Note: the PDK is modified. The flow below ran on IHP SG13G2 with a modified .lib file, in which the cells' delays, pin capacitances and power were randomly rescaled. The results are therefore not those of the original IHP SG13G2. The other PDK files (.lef, .gds, wire RC) are unchanged.

### src/rtl/rect_fill.sv
// Rectangle fill engine: clips a command to the framebuffer and
// streams one pixel write per unpaused cycle in row-major order.
module rect_fill #(
  parameter int WIDTH  = 160,
  parameter int HEIGHT = 120
) (
  input  logic       clk,
  input  logic       rst,
  input  logic       cmd_valid,
  output logic       cmd_ready,
  input  logic [7:0] cmd_x,
  input  logic [7:0] cmd_y,
  input  logic [7:0] cmd_w,
  input  logic [7:0] cmd_h,
  input  logic [7:0] cmd_color,
  input  logic       pause,
  output logic [7:0] x_data,
  output logic [7:0] y_data,
  output logic [7:0] color,
  output logic       write,
  output logic       busy,
  output logic       done
);

  localparam logic [8:0] W9 = 9'(WIDTH);
  localparam logic [8:0] H9 = 9'(HEIGHT);

  typedef enum logic [1:0] {
    IDLE,
    DRAW,
    DONE
  } state_t;

  state_t state;
  state_t state_nxt;

  logic [7:0] x0;
  logic [7:0] xe;
  logic [7:0] ye;
  logic [7:0] cx;
  logic [7:0] cy;
  logic [7:0] col;

  logic [8:0] x_sum;
  logic [8:0] y_sum;
  logic [8:0] x_clip;
  logic [8:0] y_clip;
  logic [7:0] xe_nxt;
  logic [7:0] ye_nxt;
  logic       empty;
  logic       accept;
  logic       step;
  logic       row_end;
  logic       last;

  // 9-bit sums so x+w past 255 still clips correctly
  always_comb begin
    x_sum  = {1'b0, cmd_x} + {1'b0, cmd_w};
    y_sum  = {1'b0, cmd_y} + {1'b0, cmd_h};
    x_clip = (x_sum > W9) ? W9 : x_sum;
    y_clip = (y_sum > H9) ? H9 : y_sum;
    xe_nxt = 8'(x_clip - 9'd1);
    ye_nxt = 8'(y_clip - 9'd1);
    empty  = (cmd_w == 8'd0)
          || (cmd_h == 8'd0)
          || ({1'b0, cmd_x} >= W9)
          || ({1'b0, cmd_y} >= H9);
  end

  assign accept  = cmd_valid && (state == IDLE);
  assign step    = (state == DRAW) && !pause;
  assign row_end = (cx == xe);
  assign last    = row_end && (cy == ye);

  always_ff @(posedge clk) begin
    if (rst) begin
      state <= IDLE;
    end else begin
      state <= state_nxt;
    end
  end

  always_comb begin
    state_nxt = state;
    cmd_ready = 1'b0;
    busy      = 1'b0;
    write     = 1'b0;
    done      = 1'b0;
    unique case (state)
      IDLE: begin
        cmd_ready = 1'b1;
        if (cmd_valid) begin
          state_nxt = empty ? DONE : DRAW;
        end
      end
      DRAW: begin
        busy  = 1'b1;
        write = !pause;
        if (step && last) begin
          state_nxt = DONE;
        end
      end
      DONE: begin
        busy      = 1'b1;
        done      = 1'b1;
        state_nxt = IDLE;
      end
      default: begin
        state_nxt = IDLE;
      end
    endcase
  end

  always_ff @(posedge clk) begin
    if (rst) begin
      x0  <= 8'd0;
      xe  <= 8'd0;
      ye  <= 8'd0;
      cx  <= 8'd0;
      cy  <= 8'd0;
      col <= 8'd0;
    end else if (accept) begin
      x0  <= cmd_x;
      xe  <= xe_nxt;
      ye  <= ye_nxt;
      cx  <= cmd_x;
      cy  <= cmd_y;
      col <= cmd_color;
    end else if (step) begin
      if (row_end) begin
        cx <= x0;
        if (!last) begin
          cy <= cy + 8'd1;
        end
      end else begin
        cx <= cx + 8'd1;
      end
    end
  end

  assign x_data = cx;
  assign y_data = cy;
  assign color  = col;

endmodule

### config.mk
export PLATFORM = ihp-sg13g2
export DESIGN_NAME = rect_fill
export DESIGN_NICKNAME = d
export VERILOG_FILES = /design/src/rtl/rect_fill.sv
export SDC_FILE = /design/constraint.sdc
export NUM_CORES = 1
export LEC_CHECK = 0
export BUFFER_PORTS_ARGS = -buffer_cell sg13g2_buf_4
export CAP_MARGIN = 20
export CORE_ASPECT_RATIO = 1.75
export CORE_UTILIZATION = 39
export CTS_BUF_LIST = sg13g2_buf_4 sg13g2_buf_8
export DETAILED_ROUTE_END_ITERATION = 8
export GPL_ROUTABILITY_DRIVEN = 0
export LIB_FILES = /design/modified/sg13g2_stdcell_typ_1p20V_25C.lib
export SLEW_MARGIN = 20
export SYNTH_ARGS = -nofsm -noshare
export SYNTH_HDL_FRONTEND = slang
export SYNTH_SLANG_ARGS = --single-unit
### constraint.sdc
create_clock -name clk -period 3 [get_ports clk]
set_input_delay 0.45 -clock clk [delete_from_list [all_inputs] [get_ports clk]]
set_output_delay 0.45 -clock clk [all_outputs]
set_load 0.01 [all_outputs]
### ihp-sg13g2_excerpts/config.mk
# Some lines of ihp-sg13g2/config.mk
# The design's config.mk overrides what is set with ?=.
export DONT_USE_CELLS += \
sg13g2_lgcp_1 \
sg13g2_sighold \
sg13g2_slgcp_1 \
sg13g2_dfrbp_2
export IO_PLACER_V ?= Metal2
export IO_PLACER_H ?= Metal3
export MIN_ROUTING_LAYER    ?= Metal2
export MAX_ROUTING_LAYER    ?= Metal5
### ihp-sg13g2_excerpts/tech.lef
# Some lines of ihp-sg13g2/lef/sg13g2_tech.lef
LAYER Metal2
  TYPE ROUTING ;
  DIRECTION VERTICAL ;
  PITCH 0.48 ;
  WIDTH 0.20 ;
END Metal2
LAYER Metal3
  TYPE ROUTING ;
  DIRECTION HORIZONTAL ;
  PITCH 0.42 ;
  WIDTH 0.20 ;
END Metal3
LAYER Metal4
  TYPE ROUTING ;
  DIRECTION VERTICAL ;
  PITCH 0.48 ;
  WIDTH 0.20 ;
END Metal4
LAYER Metal5
  TYPE ROUTING ;
  DIRECTION HORIZONTAL ;
  PITCH 0.42 ;
  WIDTH 0.20 ;
END Metal5
# Some lines of ihp-sg13g2/lef/sg13g2_stdcell.lef
SITE CoreSite
  CLASS CORE ;
  SIZE 0.48 BY 3.78 ;
END CoreSite
### ihp-sg13g2_excerpts/setRC.tcl
# Some lines of ihp-sg13g2/setRC.tcl
# kohm/um and pF/um, for estimates until the routed wires are extracted.
set_layer_rc -layer Metal2 -resistance 2.53519E-03 -capacitance 1.69121E-04
set_layer_rc -layer Metal3 -resistance 1.54329E-03 -capacitance 1.82832E-04
set_layer_rc -layer Metal4 -resistance 6.31424E-04 -capacitance 1.66454E-04
set_layer_rc -layer Metal5 -resistance 6.84051E-04 -capacitance 8.57431E-05
set_wire_rc -signal -resistance 2.07259E-03 -capacitance 1.73072E-04
set_wire_rc -clock -resistance 2.48603E-03 -capacitance 1.44812E-04
### ihp-sg13g2_excerpts/modified/cells.lib
/* modified .lib (not the original values) */
/* An excerpt, not the whole library; the values are the modified ones that the flow read. Cells:
   for some kinds of gate, the type with the most instances after synthesis of the first run. Some
   cells of the worst setup path after synthesis of the first run are included. Delay tables are
   given for some arcs of that path, cut to the rows and columns near its slews and loads. Where
   several tables fit an arc's edges, the slowest sets its delay; tables that set no delay on this
   path are left out. The other tables are samples, cut to their first index points. Everything else
   is left out. */
/* /design/modified/sg13g2_stdcell_typ_1p20V_25C.lib (modified) */
library (sg13g2_stdcell_typ_1p20V_25C) {
  delay_model : table_lookup;
  capacitive_load_unit (1,pf);
  leakage_power_unit : "1pW";
  time_unit : "1ns";
  voltage_unit : "1V";
  nom_voltage : 1.2;
  power_lut_template (POWER_7x7ds1) {
    variable_1 : input_transition_time;
    variable_2 : total_output_net_capacitance;
  }
  lu_table_template (TIMING_DELAY_7x7ds1) {
    variable_1 : input_net_transition;
    variable_2 : total_output_net_capacitance;
  }
  power_lut_template (passive_POWER_7x1ds1) {
    variable_1 : input_transition_time;
  }
  cell (sg13g2_a21oi_1) {
    area : 9.072;
    cell_leakage_power : 117.911;
    pin (Y) {
      direction : "output";
      function : "!((A1*A2)+B1)";
      max_capacitance : 0.3;
      internal_power () {
        related_pin : "B1";
        rise_power (POWER_7x7ds1) {
          index_1 ("0.0186, 0.0966");
          index_2 ("0.001, 0.0234, 0.039");
          values ( \
            "0.00255754, 0.00306783, 0.00302076", \
            "0.00248975, 0.00278401, 0.00283879" \
          );
        }
      }
    }
    pin (A1) {
      direction : "input";
      capacitance : 0.00382768;
    }
    pin (A2) {
      direction : "input";
      capacitance : 0.00387285;
    }
    pin (B1) {
      direction : "input";
      capacitance : 0.00365543;
    }
  }
  cell (sg13g2_a221oi_1) {
    area : 14.5152;
    pin (Y) {
      direction : "output";
      function : "!((A1*A2)+(B1*B2)+C1)";
      max_capacitance : 0.3;
      timing () {
        related_pin : "B1";
        timing_sense : negative_unate;
        timing_type : combinational;
        when : "(A1 * !A2 * B2 * !C1)";
        cell_rise (TIMING_DELAY_7x7ds1) {
          index_1 ("0.0186, 0.0966, 0.174");
          index_2 ("0.001, 0.0234");
          values ( \
            "0.106888, 0.33178", \
            "0.136758, 0.365064", \
            "0.158576, 0.394147" \
          );
        }
      }
    }
    pin (A1) {
      direction : "input";
      capacitance : 0.00376752;
    }
    pin (A2) {
      direction : "input";
      capacitance : 0.00381314;
    }
    pin (B1) {
      direction : "input";
      capacitance : 0.00371415;
    }
    pin (B2) {
      direction : "input";
      capacitance : 0.00383615;
    }
    pin (C1) {
      direction : "input";
      capacitance : 0.00362699;
    }
  }
  cell (sg13g2_a22oi_1) {
    area : 10.8486;
    pin (Y) {
      direction : "output";
      function : "!((A1*A2)+(B1*B2))";
      max_capacitance : 0.3;
      timing () {
        related_pin : "A1";
        timing_sense : negative_unate;
        timing_type : combinational;
        when : "(A2 * B1)";
        cell_fall (TIMING_DELAY_7x7ds1) {
          index_1 ("0.0186, 0.0966, 0.174");
          index_2 ("0.001, 0.0234, 0.039");
          values ( \
            "0.0498275, 0.15643, 0.228313", \
            "0.0852165, 0.203514, 0.275863", \
            "0.108043, 0.245413, 0.321404" \
          );
        }
      }
    }
    pin (A1) {
      direction : "input";
      capacitance : 0.00394158;
    }
    pin (A2) {
      direction : "input";
      capacitance : 0.00393153;
    }
    pin (B1) {
      direction : "input";
      capacitance : 0.00385809;
    }
    pin (B2) {
      direction : "input";
      capacitance : 0.00382955;
    }
  }
  cell (sg13g2_and2_1) {
    area : 9.072;
    cell_leakage_power : 143.114;
    pin (X) {
      direction : "output";
      function : "(A*B)";
      max_capacitance : 0.3;
      timing () {
        related_pin : "A";
        timing_sense : positive_unate;
        timing_type : combinational;
        cell_rise (TIMING_DELAY_7x7ds1) {
          index_1 ("0.0186, 0.0966");
          index_2 ("0.001, 0.0234, 0.039");
          values ( \
            "0.0669605, 0.136433, 0.180573", \
            "0.0994721, 0.169927, 0.213991" \
          );
        }
      }
    }
    pin (A) {
      direction : "input";
      capacitance : 0.00333075;
    }
    pin (B) {
      direction : "input";
      capacitance : 0.00332232;
    }
  }
  cell (sg13g2_buf_1) {
    area : 7.2576;
    cell_leakage_power : 133.484;
    pin (X) {
      direction : "output";
      function : "A";
      max_capacitance : 0.3;
    }
    pin (A) {
      direction : "input";
      capacitance : 0.00251236;
    }
  }
  cell (sg13g2_buf_2) {
    area : 9.072;
    pin (X) {
      direction : "output";
      function : "A";
      max_capacitance : 0.6;
      timing () {
        related_pin : "A";
        timing_sense : positive_unate;
        timing_type : combinational;
        cell_fall (TIMING_DELAY_7x7ds1) {
          index_1 ("0.0186, 0.0966, 0.174");
          index_2 ("0.001, 0.0468, 0.078");
          values ( \
            "0.0689839, 0.138502, 0.178208", \
            "0.109981, 0.180968, 0.22077", \
            "0.136936, 0.210075, 0.25005" \
          );
        }
      }
    }
    pin (A) {
      direction : "input";
      capacitance : 0.00290738;
    }
  }
  cell (sg13g2_dfrbpq_1) {
    area : 48.9888;
    cell_leakage_power : 852.562;
    pin (Q) {
      direction : "output";
      function : "IQ";
      max_capacitance : 0.3;
      timing () {
        related_pin : "CLK";
        timing_sense : non_unate;
        timing_type : rising_edge;
        cell_rise (TIMING_DELAY_7x7ds1) {
          index_1 ("0.0186, 0.0966, 0.174");
          index_2 ("0.001, 0.0234, 0.039");
          values ( \
            "0.200079, 0.283592, 0.339036", \
            "0.24817, 0.332419, 0.388012", \
            "0.281027, 0.36512, 0.420699" \
          );
        }
      }
    }
    pin (CLK) {
      direction : "input";
      capacitance : 0.00368367;
      internal_power () {
        rise_power (passive_POWER_7x1ds1) {
          index_1 ("0.0186, 0.0966, 0.174");
          values ( \
            "0.0086165, 0.00831519, 0.00833578" \
          );
        }
      }
    }
    pin (D) {
      direction : "input";
      capacitance : 0.00188809;
    }
    pin (RESET_B) {
      direction : "input";
      capacitance : 0.00676526;
    }
    ff (IQ,IQN) {
      clear : "RESET_B'";
      clocked_on : "CLK";
      next_state : "D";
    }
  }
  cell (sg13g2_inv_1) {
    area : 5.4432;
    cell_leakage_power : 52.2927;
    pin (Y) {
      direction : "output";
      function : "!(A)";
      max_capacitance : 0.3;
      timing () {
        related_pin : "A";
        timing_sense : negative_unate;
        timing_type : combinational;
        cell_fall (TIMING_DELAY_7x7ds1) {
          index_1 ("0.0186, 0.0966");
          index_2 ("0.001, 0.0234, 0.039");
          values ( \
            "0.027042, 0.0981216, 0.144987", \
            "0.0539705, 0.160276, 0.211456" \
          );
        }
      }
    }
    pin (A) {
      direction : "input";
      capacitance : 0.00344094;
    }
  }
  cell (sg13g2_mux2_1) {
    area : 18.144;
    cell_leakage_power : 401.533;
    pin (X) {
      direction : "output";
      function : "(!S*A0)+(S*A1)";
      max_capacitance : 0.3;
      timing () {
        related_pin : "A0";
        timing_sense : positive_unate;
        timing_type : combinational;
        cell_rise (TIMING_DELAY_7x7ds1) {
          index_1 ("0.0186, 0.0966, 0.174");
          index_2 ("0.001, 0.0234, 0.039");
          values ( \
            "0.110423, 0.209128, 0.27117", \
            "0.16006, 0.25923, 0.321407", \
            "0.193837, 0.294255, 0.356633" \
          );
        }
      }
    }
    pin (A0) {
      direction : "input";
      capacitance : 0.00314202;
    }
    pin (A1) {
      direction : "input";
      capacitance : 0.00325961;
    }
    pin (S) {
      direction : "input";
      capacitance : 0.00570685;
    }
  }
  cell (sg13g2_nand2_1) {
    area : 7.2576;
    cell_leakage_power : 121.868;
    pin (Y) {
      direction : "output";
      function : "!(A*B)";
      max_capacitance : 0.3;
      timing () {
        related_pin : "A";
        timing_sense : negative_unate;
        timing_type : combinational;
        cell_rise (TIMING_DELAY_7x7ds1) {
          index_1 ("0.0186, 0.0966");
          index_2 ("0.001, 0.0234, 0.039");
          values ( \
            "0.0286247, 0.109444, 0.163921", \
            "0.0550691, 0.163186, 0.219607" \
          );
        }
      }
      internal_power () {
        related_pin : "B";
        rise_power (POWER_7x7ds1) {
          index_1 ("0.0186, 0.0966");
          index_2 ("0.001, 0.0234, 0.039");
          values ( \
            "0.00170715, 0.00183627, 0.00181467", \
            "0.00157364, 0.00171714, 0.00172169" \
          );
        }
      }
    }
    pin (A) {
      direction : "input";
      capacitance : 0.00331882;
    }
    pin (B) {
      direction : "input";
      capacitance : 0.00342484;
    }
  }
  cell (sg13g2_nor2_1) {
    area : 7.2576;
    cell_leakage_power : 93.7036;
    pin (Y) {
      direction : "output";
      function : "!(A+B)";
      max_capacitance : 0.3;
      timing () {
        related_pin : "A";
        timing_sense : negative_unate;
        timing_type : combinational;
        cell_rise (TIMING_DELAY_7x7ds1) {
          index_1 ("0.0186, 0.0966, 0.174");
          index_2 ("0.001, 0.0234, 0.039");
          values ( \
            "0.049079, 0.202313, 0.307354", \
            "0.0767644, 0.238727, 0.344122", \
            "0.0918076, 0.270499, 0.377238" \
          );
        }
      }
    }
    pin (A) {
      direction : "input";
      capacitance : 0.00367922;
    }
    pin (B) {
      direction : "input";
      capacitance : 0.00353206;
    }
  }
  cell (sg13g2_o21ai_1) {
    area : 9.072;
    cell_leakage_power : 189.96;
    pin (Y) {
      direction : "output";
      function : "!((A1+A2)*B1)";
      max_capacitance : 0.3;
      timing () {
        related_pin : "A1";
        timing_sense : negative_unate;
        timing_type : combinational;
        cell_rise (TIMING_DELAY_7x7ds1) {
          index_1 ("0.0186, 0.0966");
          index_2 ("0.001, 0.0234");
          values ( \
            "0.0594889, 0.199028", \
            "0.08486, 0.227868" \
          );
        }
      }
    }
    pin (A1) {
      direction : "input";
      capacitance : 0.00380985;
    }
    pin (A2) {
      direction : "input";
      capacitance : 0.00377488;
    }
    pin (B1) {
      direction : "input";
      capacitance : 0.00362688;
    }
  }
  cell (sg13g2_or2_1) {
    area : 9.072;
    cell_leakage_power : 108.001;
    pin (X) {
      direction : "output";
      function : "(A+B)";
      max_capacitance : 0.3;
    }
    pin (A) {
      direction : "input";
      capacitance : 0.00234531;
    }
    pin (B) {
      direction : "input";
      capacitance : 0.00218226;
    }
  }
  cell (sg13g2_or2_2) {
    area : 10.8864;
    pin (X) {
      direction : "output";
      function : "(A+B)";
      max_capacitance : 0.6;
      timing () {
        related_pin : "A";
        timing_sense : positive_unate;
        timing_type : combinational;
        cell_fall (TIMING_DELAY_7x7ds1) {
          index_1 ("0.0186, 0.0966");
          index_2 ("0.001, 0.0468, 0.078");
          values ( \
            "0.144683, 0.238822, 0.28393", \
            "0.18147, 0.276235, 0.32175" \
          );
        }
      }
    }
    pin (A) {
      direction : "input";
      capacitance : 0.00233329;
    }
    pin (B) {
      direction : "input";
      capacitance : 0.00216945;
    }
  }
  cell (sg13g2_tiehi) {
    area : 7.2576;
    cell_leakage_power : 81.2925;
    pin (L_HI) {
      direction : "output";
      function : "1";
    }
  }
  cell (sg13g2_xor2_1) {
    area : 14.5152;
    cell_leakage_power : 177.424;
    pin (X) {
      direction : "output";
      function : "(A^B)";
      max_capacitance : 0.3;
      timing () {
        related_pin : "A";
        timing_sense : non_unate;
        timing_type : combinational;
        cell_rise (TIMING_DELAY_7x7ds1) {
          index_1 ("0.0186, 0.0966, 0.174");
          index_2 ("0.001, 0.0234");
          values ( \
            "0.0546154, 0.17732", \
            "0.0812258, 0.208103", \
            "0.0975105, 0.234016" \
          );
        }
      }
    }
    pin (A) {
      direction : "input";
      capacitance : 0.00551546;
    }
    pin (B) {
      direction : "input";
      capacitance : 0.00493019;
    }
  }
}
(results with the modified .lib)
### The excerpt's cells in the synthesized netlist of the first run

Cells by type:

| cell type | number | area (um2) |
|---|---|---|
| nand2_1 | 76 | 551.6 |
| dfrbpq_1 | 50 | 2449.4 |
| a21oi_1 | 47 | 426.4 |
| nor2_1 | 47 | 341.1 |
| o21ai_1 | 31 | 281.2 |
| a22oi_1 | 28 | 303.8 |
| xor2_1 | 26 | 377.4 |
| and2_1 | 25 | 226.8 |
| inv_1 | 22 | 119.8 |
| a221oi_1 | 18 | 261.3 |
| buf_1 | 16 | 116.1 |
| or2_1 | 7 | 63.5 |
| buf_2 | 5 | 45.4 |
| mux2_1 | 3 | 54.4 |
| or2_2 | 2 | 21.8 |
| tiehi | 1 | 7.3 |
| other types (20) | 140 | 1801.7 |
| total | 544 | 7448.9 |

### Worst setup path after synthesis of the first run, arc by arc

OpenSTA, ideal clock, no wires.

| launch | value |
|---|---|
| kind | in2reg |
| arrival at the input port | 0.4500 ns |

Arcs:

| cell type | arc | transitions | input slew (ns) | load capacitance (pF) | arc delay (ns) |
|---|---|---|---|---|---|
| buf_8 | A->X | fall->fall | 0.0000 | 0.0371 | 0.0755 |
| or2_2 | A->X | fall->fall | 0.0325 | 0.0037 | 0.1569 |
| a221oi_1 | B1->Y | fall->rise | 0.0411 | 0.0037 | 0.1430 |
| a221oi_1 | C1->Y | rise->fall | 0.1307 | 0.0037 | 0.0741 |
| o21ai_1 | A1->Y | fall->rise | 0.0827 | 0.0097 | 0.1354 |
| buf_8 | A->X | rise->rise | 0.1202 | 0.0475 | 0.1354 |
| inv_1 | A->Y | rise->fall | 0.0463 | 0.0040 | 0.0477 |
| a22oi_1 | A1->Y | fall->rise | 0.0328 | 0.0111 | 0.1330 |
| a22oi_1 | A1->Y | rise->fall | 0.1476 | 0.0024 | 0.1082 |
| or3_1 | B->X | fall->fall | 0.0708 | 0.0029 | 0.1838 |
| buf_2 | A->X | fall->fall | 0.0410 | 0.0149 | 0.1020 |
| a221oi_1 | B1->Y | fall->rise | 0.0412 | 0.0019 | 0.1244 |

| end of the path | value |
|---|---|
| data arrival time | 1.8694 ns |
| data required time | 2.8148 ns |
| slack | 0.9454 ns |

(results with the modified .lib)
==> impl_metrics.yaml, run 1 <==
setup_path:
  worst_r2r_path_depth: 9
  r2r_end: "y_data[3]$_SDFFE_PP0P_"
  max_stage_delay_ns: 0.28
  path_cells: "buf_4, xor2_1, nand3_1, a221oi_1, o21ai_1, buf_1, and2_1, a21oi_2, nand4_1, and3_1, a221oi_1"
  r2r_slack_ns: 0.83
  worstPathRequired_ns: 3.02
  slowest_stage: "o21ai_1"
  worstPathArrival_ns: 2.44
  r2r_start: "x_data[1]$_SDFFE_PP0P_"
  cpMostUsedCell: "a221oi_1"
  startpoint_type: "primary input"
  cp_max_fo: 7
  crit_family: "compound AO/OA/AOI/OAI gates"
  cp.buffers_inverters: 2
  crit_type: "primary input to flop"
  worstSetupEndpointType: "flop"
cts:
  cts_sinks: 50
  worstSkewPairLatency_ns: 0.21
  ctsHoldBuffers: 0
  cts_setup_buffers: 0
  tritoncts: "built"
  h-tree-depth: 3
  cts.clk_slew.worst_paths_ns: 0.04
  cts_root_buf: "buf_8"
  post_cts_resized: 0
  clock_path_buffers: 2
  cts_buffers: 9
finish:
  seqCellArea_sq_um: 2450
  final_cell_count_no_fill: 673
  diodes: 0
  layout-drive-gt1-share_pct: 15.3
  multi_input_area_sq_um: 4290
  area_delta_synth_final_pct: 18.3
  fin_util_pct: 47.6
  n_fill_cell: 1167
  final_nets: 713
global_route:
  track_usage_pct: 7.54
  grtUsagemetal2_pct: 22.5
  grt_pass1_vias: 3928
  grt_use_metal3_pct: 9.18
  overflow: 0
  use_metal4_pct: 0.0451
  busiest_layer: "Metal2"
  grt_max_degree: 9
  grt_first_pass_wirelength_microns: 26200
  grt_antenna_before_repair: 0
routing:
  post_drt_wl_per_cell_microns: 24.5
  drtPass1Iterations: 4
  wl_microns: 16500
  drc: 0
  ant_nets: 0
  num_vias: 4067
  vias_per_cell: 6.04
  drt_iter0_drc: 255
min_path:
  hp-class: "flop to flop"
  min_delay_worst_endpoint: "color[1]$_SDFFE_PP0P_"
  hp-start: "color[1]$_SDFFE_PP0P_"
  hold_depth: 2
placement:
  dp_hpwl_microns: 13600
  dpl.cell_count: 658
  port_buffers: 71
synthesis:
  ys_types: 36
  synth_seq_cells: 50
  yosysMostFrequentCell: "nand2_1"
  synthTopCellsByCount: "nand2_1, dfrbpq_1, a21oi_1, nor2_1, o21ai_1"
  yosysSeqAreaShare_pct: 32.9
  synth_area_sq_um: 7450
  avgSynthCellArea_sq_um: 13.7
  synthFlopType: "dfrbpq_1"
  synth_area_leaders: "dfrbpq_1, nand2_1, a21oi_1"
  netlist.top_cell.by_area: "dfrbpq_1"
  ys.warnings.count: 1
  synthCells: 544
  synth.top_cell.area_share_pct: 32.9
sta:
  whs_ns: 0.399
  rsz0062_at_grt: "no"
  timing_hold_violations_final: 0
  setup_tns_ns: 0
  post-route-period-util_pct: 80.6
  fmax_ghz: 0.414
  min_period_ns: 2.42
  setup_violations: 0
  maxSlewHeadroom_pct: 80.8
  worstMarginPinSlew_ns: 0.480
  worst_clock_skew_ns: 0.00262
  drv_fanout: 0
  maxSlewViolCount: 0
die:
  pin_count: 72
  core.rowCount: 47
  die_w_microns: 139
  die_h_microns: 218
  nWellTaps: 0
  design.core.area_sq_um: 18500
  die_area_sq_um: 30400
  initial_core_util_pct: 40.3
power:
  power.density_nw_per_um2: 203
  leakage_uw: 0.885
  peakVddDrop_mv: 4.49
run:
  maxCapViolCount: 0
outcome:
  status: "finished clean"
## where the power goes
part | internal, uW | switching, uW | total, uW
logic | 194 | 229 | 422
registers | 753 | 34.5 | 787
clock network | 377 | 202 | 580
total | 1320 | 465 | 1790
## placed cells by master, fill, tap and decap left out
cell,netlist,layout
or2_1,7,7
tiehi,1,50
nand3_1,11,11
buf_1,16,35
and2_1,25,25
xnor2_1,20,20
nor3_1,16,16
nand3b_1,5,5
nor2_2,4,4
a22oi_1,28,28
or2_2,2,2
or3_1,4,4
nand2_1,76,76
buf_4,8,77
mux2_1,3,3
a21o_1,5,5
and4_1,1,1
dfrbpq_1,50,50
nor3_2,1,1
inv_1,22,22
nand2b_1,8,8
or3_2,2,2
nand2_2,1,1
o21ai_1,31,31
buf_8,13,9
a221oi_1,18,18
nand4_1,8,8
a21oi_1,47,47
nor4_1,9,9
xor2_1,26,26
nor2b_1,14,14
nor4_2,4,4
buf_2,5,1
a21oi_2,2,2
nor2_1,47,47
and3_1,4,4
## how the worst max path moves through the flow
stage | start | to | slack, ns | cells past startpoint
2_1_floorplan | cmd_x[1] | xe[0]$_SDFFE_PP0P_ | 0.95 | 12
3_3_place_gp | cmd_x[4] | xe[6]$_SDFFE_PP0P_ | 0.46 | 11
3_5_place_dp | cmd_w[1] | xe[6]$_SDFFE_PP0P_ | 0.37 | 12
4_1_cts | cmd_w[1] | xe[6]$_SDFFE_PP0P_ | 0.60 | 12
5_1_grt | cmd_x[2] | xe[6]$_SDFFE_PP0P_ | 0.41 | 12
6_report | cmd_x[4] | xe[6]$_SDFFE_PP0P_ | 0.58 | 11
## cell type report
class | instances | area share, %
Timing Repair Buffer | 107 | 14.7
Inverter | 22 | 1.36
Tie cell | 50 | 4.12
Sequential cell | 50 | 27.8
Clock buffer | 15 | 3.40
Multi-Input combinational cell | 429 | 48.7
## metal layers
| metal | wire [microns] | vias to the layer above |
|---|---|---|
| Metal3 | 5920 | 108 |
| Metal4 | 569 | 0 |
| Metal5 | 0 | - |
| Metal2 | 9970 | 1836 |
| Metal1 | - | 2123 |
## cells by family (layout without fill, tap and decap cells)
family	after synthesis	count (layout)	share of synthesized area (%)
simple gates	249	249	29.5
other cells	1	50	0.0974
buf+inv	64	144	9.45
flops	50	50	32.9
mux	3	3	0.731
compound gates	131	131	18.3
xor+xnor	46	46	8.96
## flip-flops by register name (all words and copies together), names as in the netlist
signal  flops
color       8
x0          8
x_data      8
xe          8
y_data      8
ye          8
state       2
## through the flow
step	setup slack, ns	total power (uW)	area [sq um]
2_1_floorplan	0.945	1080	7810
3_3_place_gp	0.456	1210	8510
3_5_place_dp	0.375	1220	8510
4_1_cts	0.603	1800	8810
5_1_grt	0.407	1870	8810
6_report	0.583	1790	8810
## tightest hold or removal path: stages, from the launching register on
cell and delay [ns]:
dfrbpq_1 0.23, nand2_1 0.05, a21oi_1 0.06
No activity file was read; power rests on OpenSTA's default activity.
==> run 2, diff against run 1 <==
==> constraint.sdc (replaced) <==
create_clock -name clk -period 2.4 [get_ports clk]
set_input_delay 0.36 -clock clk [delete_from_list [all_inputs] [get_ports clk]]
set_output_delay 0.36 -clock clk [all_outputs]
set_load 0.01 [all_outputs]
(results with the modified .lib)
==> run 2 against run 1 <==
Via count rose by 2.7%; sequential cell count unchanged; total power increased by 25%; critical path type unchanged; largest power group unchanged; highest routed layer is now Metal5.
==> impl_metrics.yaml, run 2 (synthesis gave the netlist of run 1 again) <==
sta:
  post-route-period-util_pct: 92.9
  fmax_ghz: 0.448
  rsz0062_at_grt: "no"
  maxSlewViolCount: 0
  drv_fanout: 0
  worstMarginPinSlew_ns: 0.513
  maxSlewHeadroom_pct: 79.5
  worst_clock_skew_ns: 0.00238
  min_period_ns: 2.23
  setup_violations: 0
  timing_hold_violations_final: 0
cts:
  cts.clk_slew.worst_paths_ns: 0.04
  cts_setup_buffers: 0
  cts_sinks: 50
  cts_buffers: 9
  post_cts_resized: 0
  h-tree-depth: 3
  tritoncts: "built"
  cts_root_buf: "buf_8"
  worstSkewPairLatency_ns: 0.21
  ctsHoldBuffers: 0
  clock_path_buffers: 2
finish:
  multi_input_area_sq_um: 4290
  postLayoutCellArea_sq_um: 8900
  seqCellArea_sq_um: 2450
  final_nets: 723
  final_cell_count_no_fill: 683
  final_cell_mix: "buf_4, nand2_1, dfrbpq_1, tiehi"
  layout-drive-gt1-share_pct: 15.4
  final_common_cell: "buf_4"
  diodes: 0
  n_fill_cell: 1184
  area_delta_synth_final_pct: 19.4
die:
  die_area_sq_um: 30400
  initial_core_util_pct: 40.3
  nWellTaps: 0
  die_h_microns: 218
  design.core.area_sq_um: 18500
  core.rowCount: 47
  pin_count: 72
  die_w_microns: 139
setup_path:
  worstPathRequired_ns: 2.42
  crit_type: "primary input to flop"
  cp_max_fo: 8
  worstSetupEndpointType: "flop"
  worstPathArrival_ns: 2.25
  startpoint_type: "primary input"
global_route:
  grtUsagemetal2_pct: 22.3
  grt_pass1_vias: 3978
  use_metal4_pct: 0.120
  grt_antenna_before_repair: 0
  overflow: 0
  busiest_layer: "Metal2"
  grt_max_degree: 9
  grt_use_metal3_pct: 9.54
  grt_first_pass_wirelength_microns: 26200
  track_usage_pct: 7.61
placement:
  place_area_sq_um: 8600
  dpl.cell_count: 668
  dp_hpwl_microns: 13900
  port_buffers: 71
routing:
  drc: 0
  num_vias: 4176
  wl_microns: 16600
  vias_per_cell: 6.11
  drtPass1Iterations: 4
  post_drt_wl_per_cell_microns: 24.3
  ant_nets: 0
  drt_iter0_drc: 280
power:
  leakage_uw: 0.870
  power.density_nw_per_um2: 252
  peakVddDrop_mv: 8.88
min_path:
  hp-class: "primary input to flop"
run:
  maxCapViolCount: 0
outcome:
  status: "finished clean"
## run 2: power by group
group	switching, uW	internal, uW
clock network	250	471
logic	294	248
registers	39.1	941
total	583	1660
## run 2: final timing paths
kind / startpoint / end / slack [ns] / depth (start not counted)
max reg2reg: x_data[4]$_SDFFE_PP0P_ / y_data[5]$_SDFFE_PP0P_ / 0.39 / 9
min: cmd_color[0] / color[0]$_SDFFE_PP0P_ / 0.36 / 3
min reg2reg: x0[5]$_SDFFE_PP0P_ / x0[5]$_SDFFE_PP0P_ / 0.40 / 2
max: cmd_w[2] / xe[6]$_SDFFE_PP0P_ / 0.17 / 11
## run 2: critical path: stages
cell      delay [ns]
buf_4           0.08
inv_1           0.08
nand2_1         0.16
nand4_1         0.11
nand4_1         0.37
buf_2           0.26
nor2_2          0.16
or3_2           0.18
nand4_1         0.17
and3_1          0.14
a221oi_1        0.18
## run 2: per-stage QoR
step	setup TNS (ns)	util (%)	worst slack (ns)	power, uW	hold slack, ns
global route	0	48.1	0.00516	2340	0.343
CTS	0	48.1	0.197	2260	0.344
global placement	0	46.5	0.0683	1520	0.383
finish	0	48.1	0.170	2240	0.359
detailed placement	-0.0350	46.5	-0.0350	1530	0.388
floorplan	0	-	0.435	1360	0.371
## run 2: cell type report
type	instances	share of cell area, %
timing repair buffer	117	15.5
tie	50	4.08
multi-input combinational	429	48.2
sequential	50	27.5
clock buffer	15	3.37
inverter	22	1.35
## run 2: per-layer routing
metal,part of all wire [%],routed length (microns),vias up
Metal4,4.4,729,2
Metal1,-,-,2139
Metal5,0.036,6,-
Metal3,36,6040,136
Metal2,59,9850,1899
==> run 3, diff against run 2 <==
--- a/config.mk
+++ b/config.mk
@@ -13,6 +13,7 @@
 export DETAILED_ROUTE_END_ITERATION = 8
 export GPL_ROUTABILITY_DRIVEN = 0
 export LIB_FILES = /design/modified/sg13g2_stdcell_typ_1p20V_25C.lib
+export PLACE_DENSITY_LB_ADDON = 0.2
 export SLEW_MARGIN = 20
 export SYNTH_ARGS = -nofsm -noshare
 export SYNTH_HDL_FRONTEND = slang
==> constraint.sdc (replaced) <==
create_clock -name clk -period 2.39 [get_ports clk]
set_input_delay 0.3585 -clock clk [delete_from_list [all_inputs] [get_ports clk]]
set_output_delay 0.3585 -clock clk [all_outputs]
set_load 0.01 [all_outputs]
(results with the modified .lib)
==> run 3 against run 2 <==
Sequential share of layout area fell by 0.056 points; critical path depth did not move; critical path type unchanged; largest power group unchanged; utilization rose by 0.098 points; worst setup slack improved by 0.11 ns; combinational power barely moved; clock power rose by 2%; non-clock buffer count fell by 1; critical endpoint unchanged; cell count fell by 0.15%.
==> impl_metrics.yaml, run 3 (synthesis gave the netlist of run 1 again) <==
sta:
  timing_hold_violations_final: 0
  setup_tns_ns: 0
  rsz0062_at_grt: "no"
  worst_clock_skew_ns: 0.00405
  maxSlewViolCount: 0
  drv_fanout: 0
  fmax_ghz: 0.474
  min_period_ns: 2.11
  maxSlewHeadroom_pct: 79.6
  setup_violations: 0
  post-route-period-util_pct: 88.2
  layout_setup_ws_ns: 0.282
  worstMarginPinSlew_ns: 0.511
global_route:
  grt_first_pass_wirelength_microns: 26700
  busiest_layer: "Metal2"
  use_metal4_pct: 0.331
  grt_antenna_before_repair: 0
  overflow: 0
  grt_use_metal3_pct: 9.25
  grt_max_degree: 9
  grtUsagemetal2_pct: 23.2
  grt_pass1_vias: 4025
  track_usage_pct: 7.77
placement:
  dp_hpwl_microns: 13900
  pre_cts_ws_ns: 0.0722
  port_buffers: 71
  dpl.cell_count: 667
  place_area_sq_um: 8610
finish:
  postLayoutCellArea_sq_um: 8910
  final_nets: 722
  layout-drive-gt1-share_pct: 15.5
  final_common_cell: "buf_4"
  n_fill_cell: 1145
  final_cell_mix: "buf_4, nand2_1, dfrbpq_1, tiehi"
  final_cell_count_no_fill: 682
  diodes: 0
  area_delta_synth_final_pct: 19.7
die:
  nWellTaps: 0
  die_w_microns: 139
  die_h_microns: 218
  die_area_sq_um: 30400
  initial_core_util_pct: 40.3
  design.core.area_sq_um: 18500
  pin_count: 72
  core.rowCount: 47
routing:
  ant_nets: 0
  drt_iter0_drc: 404
  drc: 0
  drtPass1Iterations: 4
  wl_microns: 16700
  num_vias: 4064
  vias_per_cell: 5.96
  post_drt_wl_per_cell_microns: 24.5
cts:
  cts_buffers: 9
  cts_root_buf: "buf_8"
  ctsHoldBuffers: 0
  post_cts_resized: 0
  worstSkewPairLatency_ns: 0.21
  clock_path_buffers: 2
  cts_setup_buffers: 0
  cts.clk_slew.worst_paths_ns: 0.04
  cts_sinks: 50
  h-tree-depth: 3
  tritoncts: "built"
power:
  intPower_uw: 1670
  pwr-share-seq_pct: 43.6
  switching_power_uw: 594
  clockPowerShare_pct: 32.5
  peakVddDrop_mv: 1.96
  switching_share_pct: 26.2
  leakage_uw: 0.881
  combPwrFrac_pct: 23.9
  power.density_nw_per_um2: 254
setup_path:
  worstSetupEndpointType: "flop"
  r2r_slack_ns: 0.35
  startpoint_type: "primary input"
  worstPathArrival_ns: 2.14
  cp_max_fo: 8
  crit_type: "primary input to flop"
  worstPathRequired_ns: 2.42
run:
  maxCapViolCount: 0
outcome:
  status: "finished clean"
min_path:
  hp-class: "primary input to flop"
## run 3: cell count changes in the layout (fill, tap and decap cells not counted)
cell,delta
buf_8,+2
buf_4,-1
buf_1,-2
## run 3: power groups by stage
stage          combinational, uW  sequential, uW  clock (uW)
6_report                     541             987         737
5_1_grt                      597             992         775
4_1_cts                      543             987         750
3_5_place_dp                 541             998           0
3_3_place_gp                 535             995           0
2_1_floorplan                372             989           0
## run 3: path summary, 6_finish.rpt
kind,end,start,cells after the start
min reg2reg,color[0]$_SDFFE_PP0P_,color[0]$_SDFFE_PP0P_,2
min,y_data[7]$_SDFFE_PP0P_,rst,2
max,xe[6]$_SDFFE_PP0P_,cmd_x[4],11
max reg2reg,y_data[4]$_SDFFE_PP0P_,x_data[4]$_SDFFE_PP0P_,9
## run 3: critical path, stage by stage
cell and delay (ns):
buf_4 0.10, xor2_1 0.23, nand3b_1 0.20, a221oi_1 0.20, o21ai_1 0.15, buf_8 0.14, nor2_2 0.14, or3_2 0.19
nand4_1 0.14, and3_1 0.13, a221oi_1 0.16
## run 3: area by class of cell
type	instances	area, sq um	area share [%]
Timing Repair Buffer	116	1390	15.6
Inverter	22	120	1.34
Multi-Input combinational cell	429	4290	48.1
Clock buffer	15	299	3.36
Sequential cell	50	2450	27.5
Tie cell	50	363	4.07
## run 3: per-stage QoR
step	power (uW)	utilization, %	hold WS (ns)
floorplan	1360	-	0.371
global placement	1530	46.6	0.384
detailed placement	1540	46.6	0.389
CTS	2280	48.2	0.318
global route	2360	48.2	0.321
finish	2270	48.2	0.332
## run 3: routing by layer
layer / wire length (microns) / part of all wire [%]
Metal2: 10100 / 60
Metal4: 684 / 4.1
Metal3: 5970 / 36
Metal5: 0 / 0
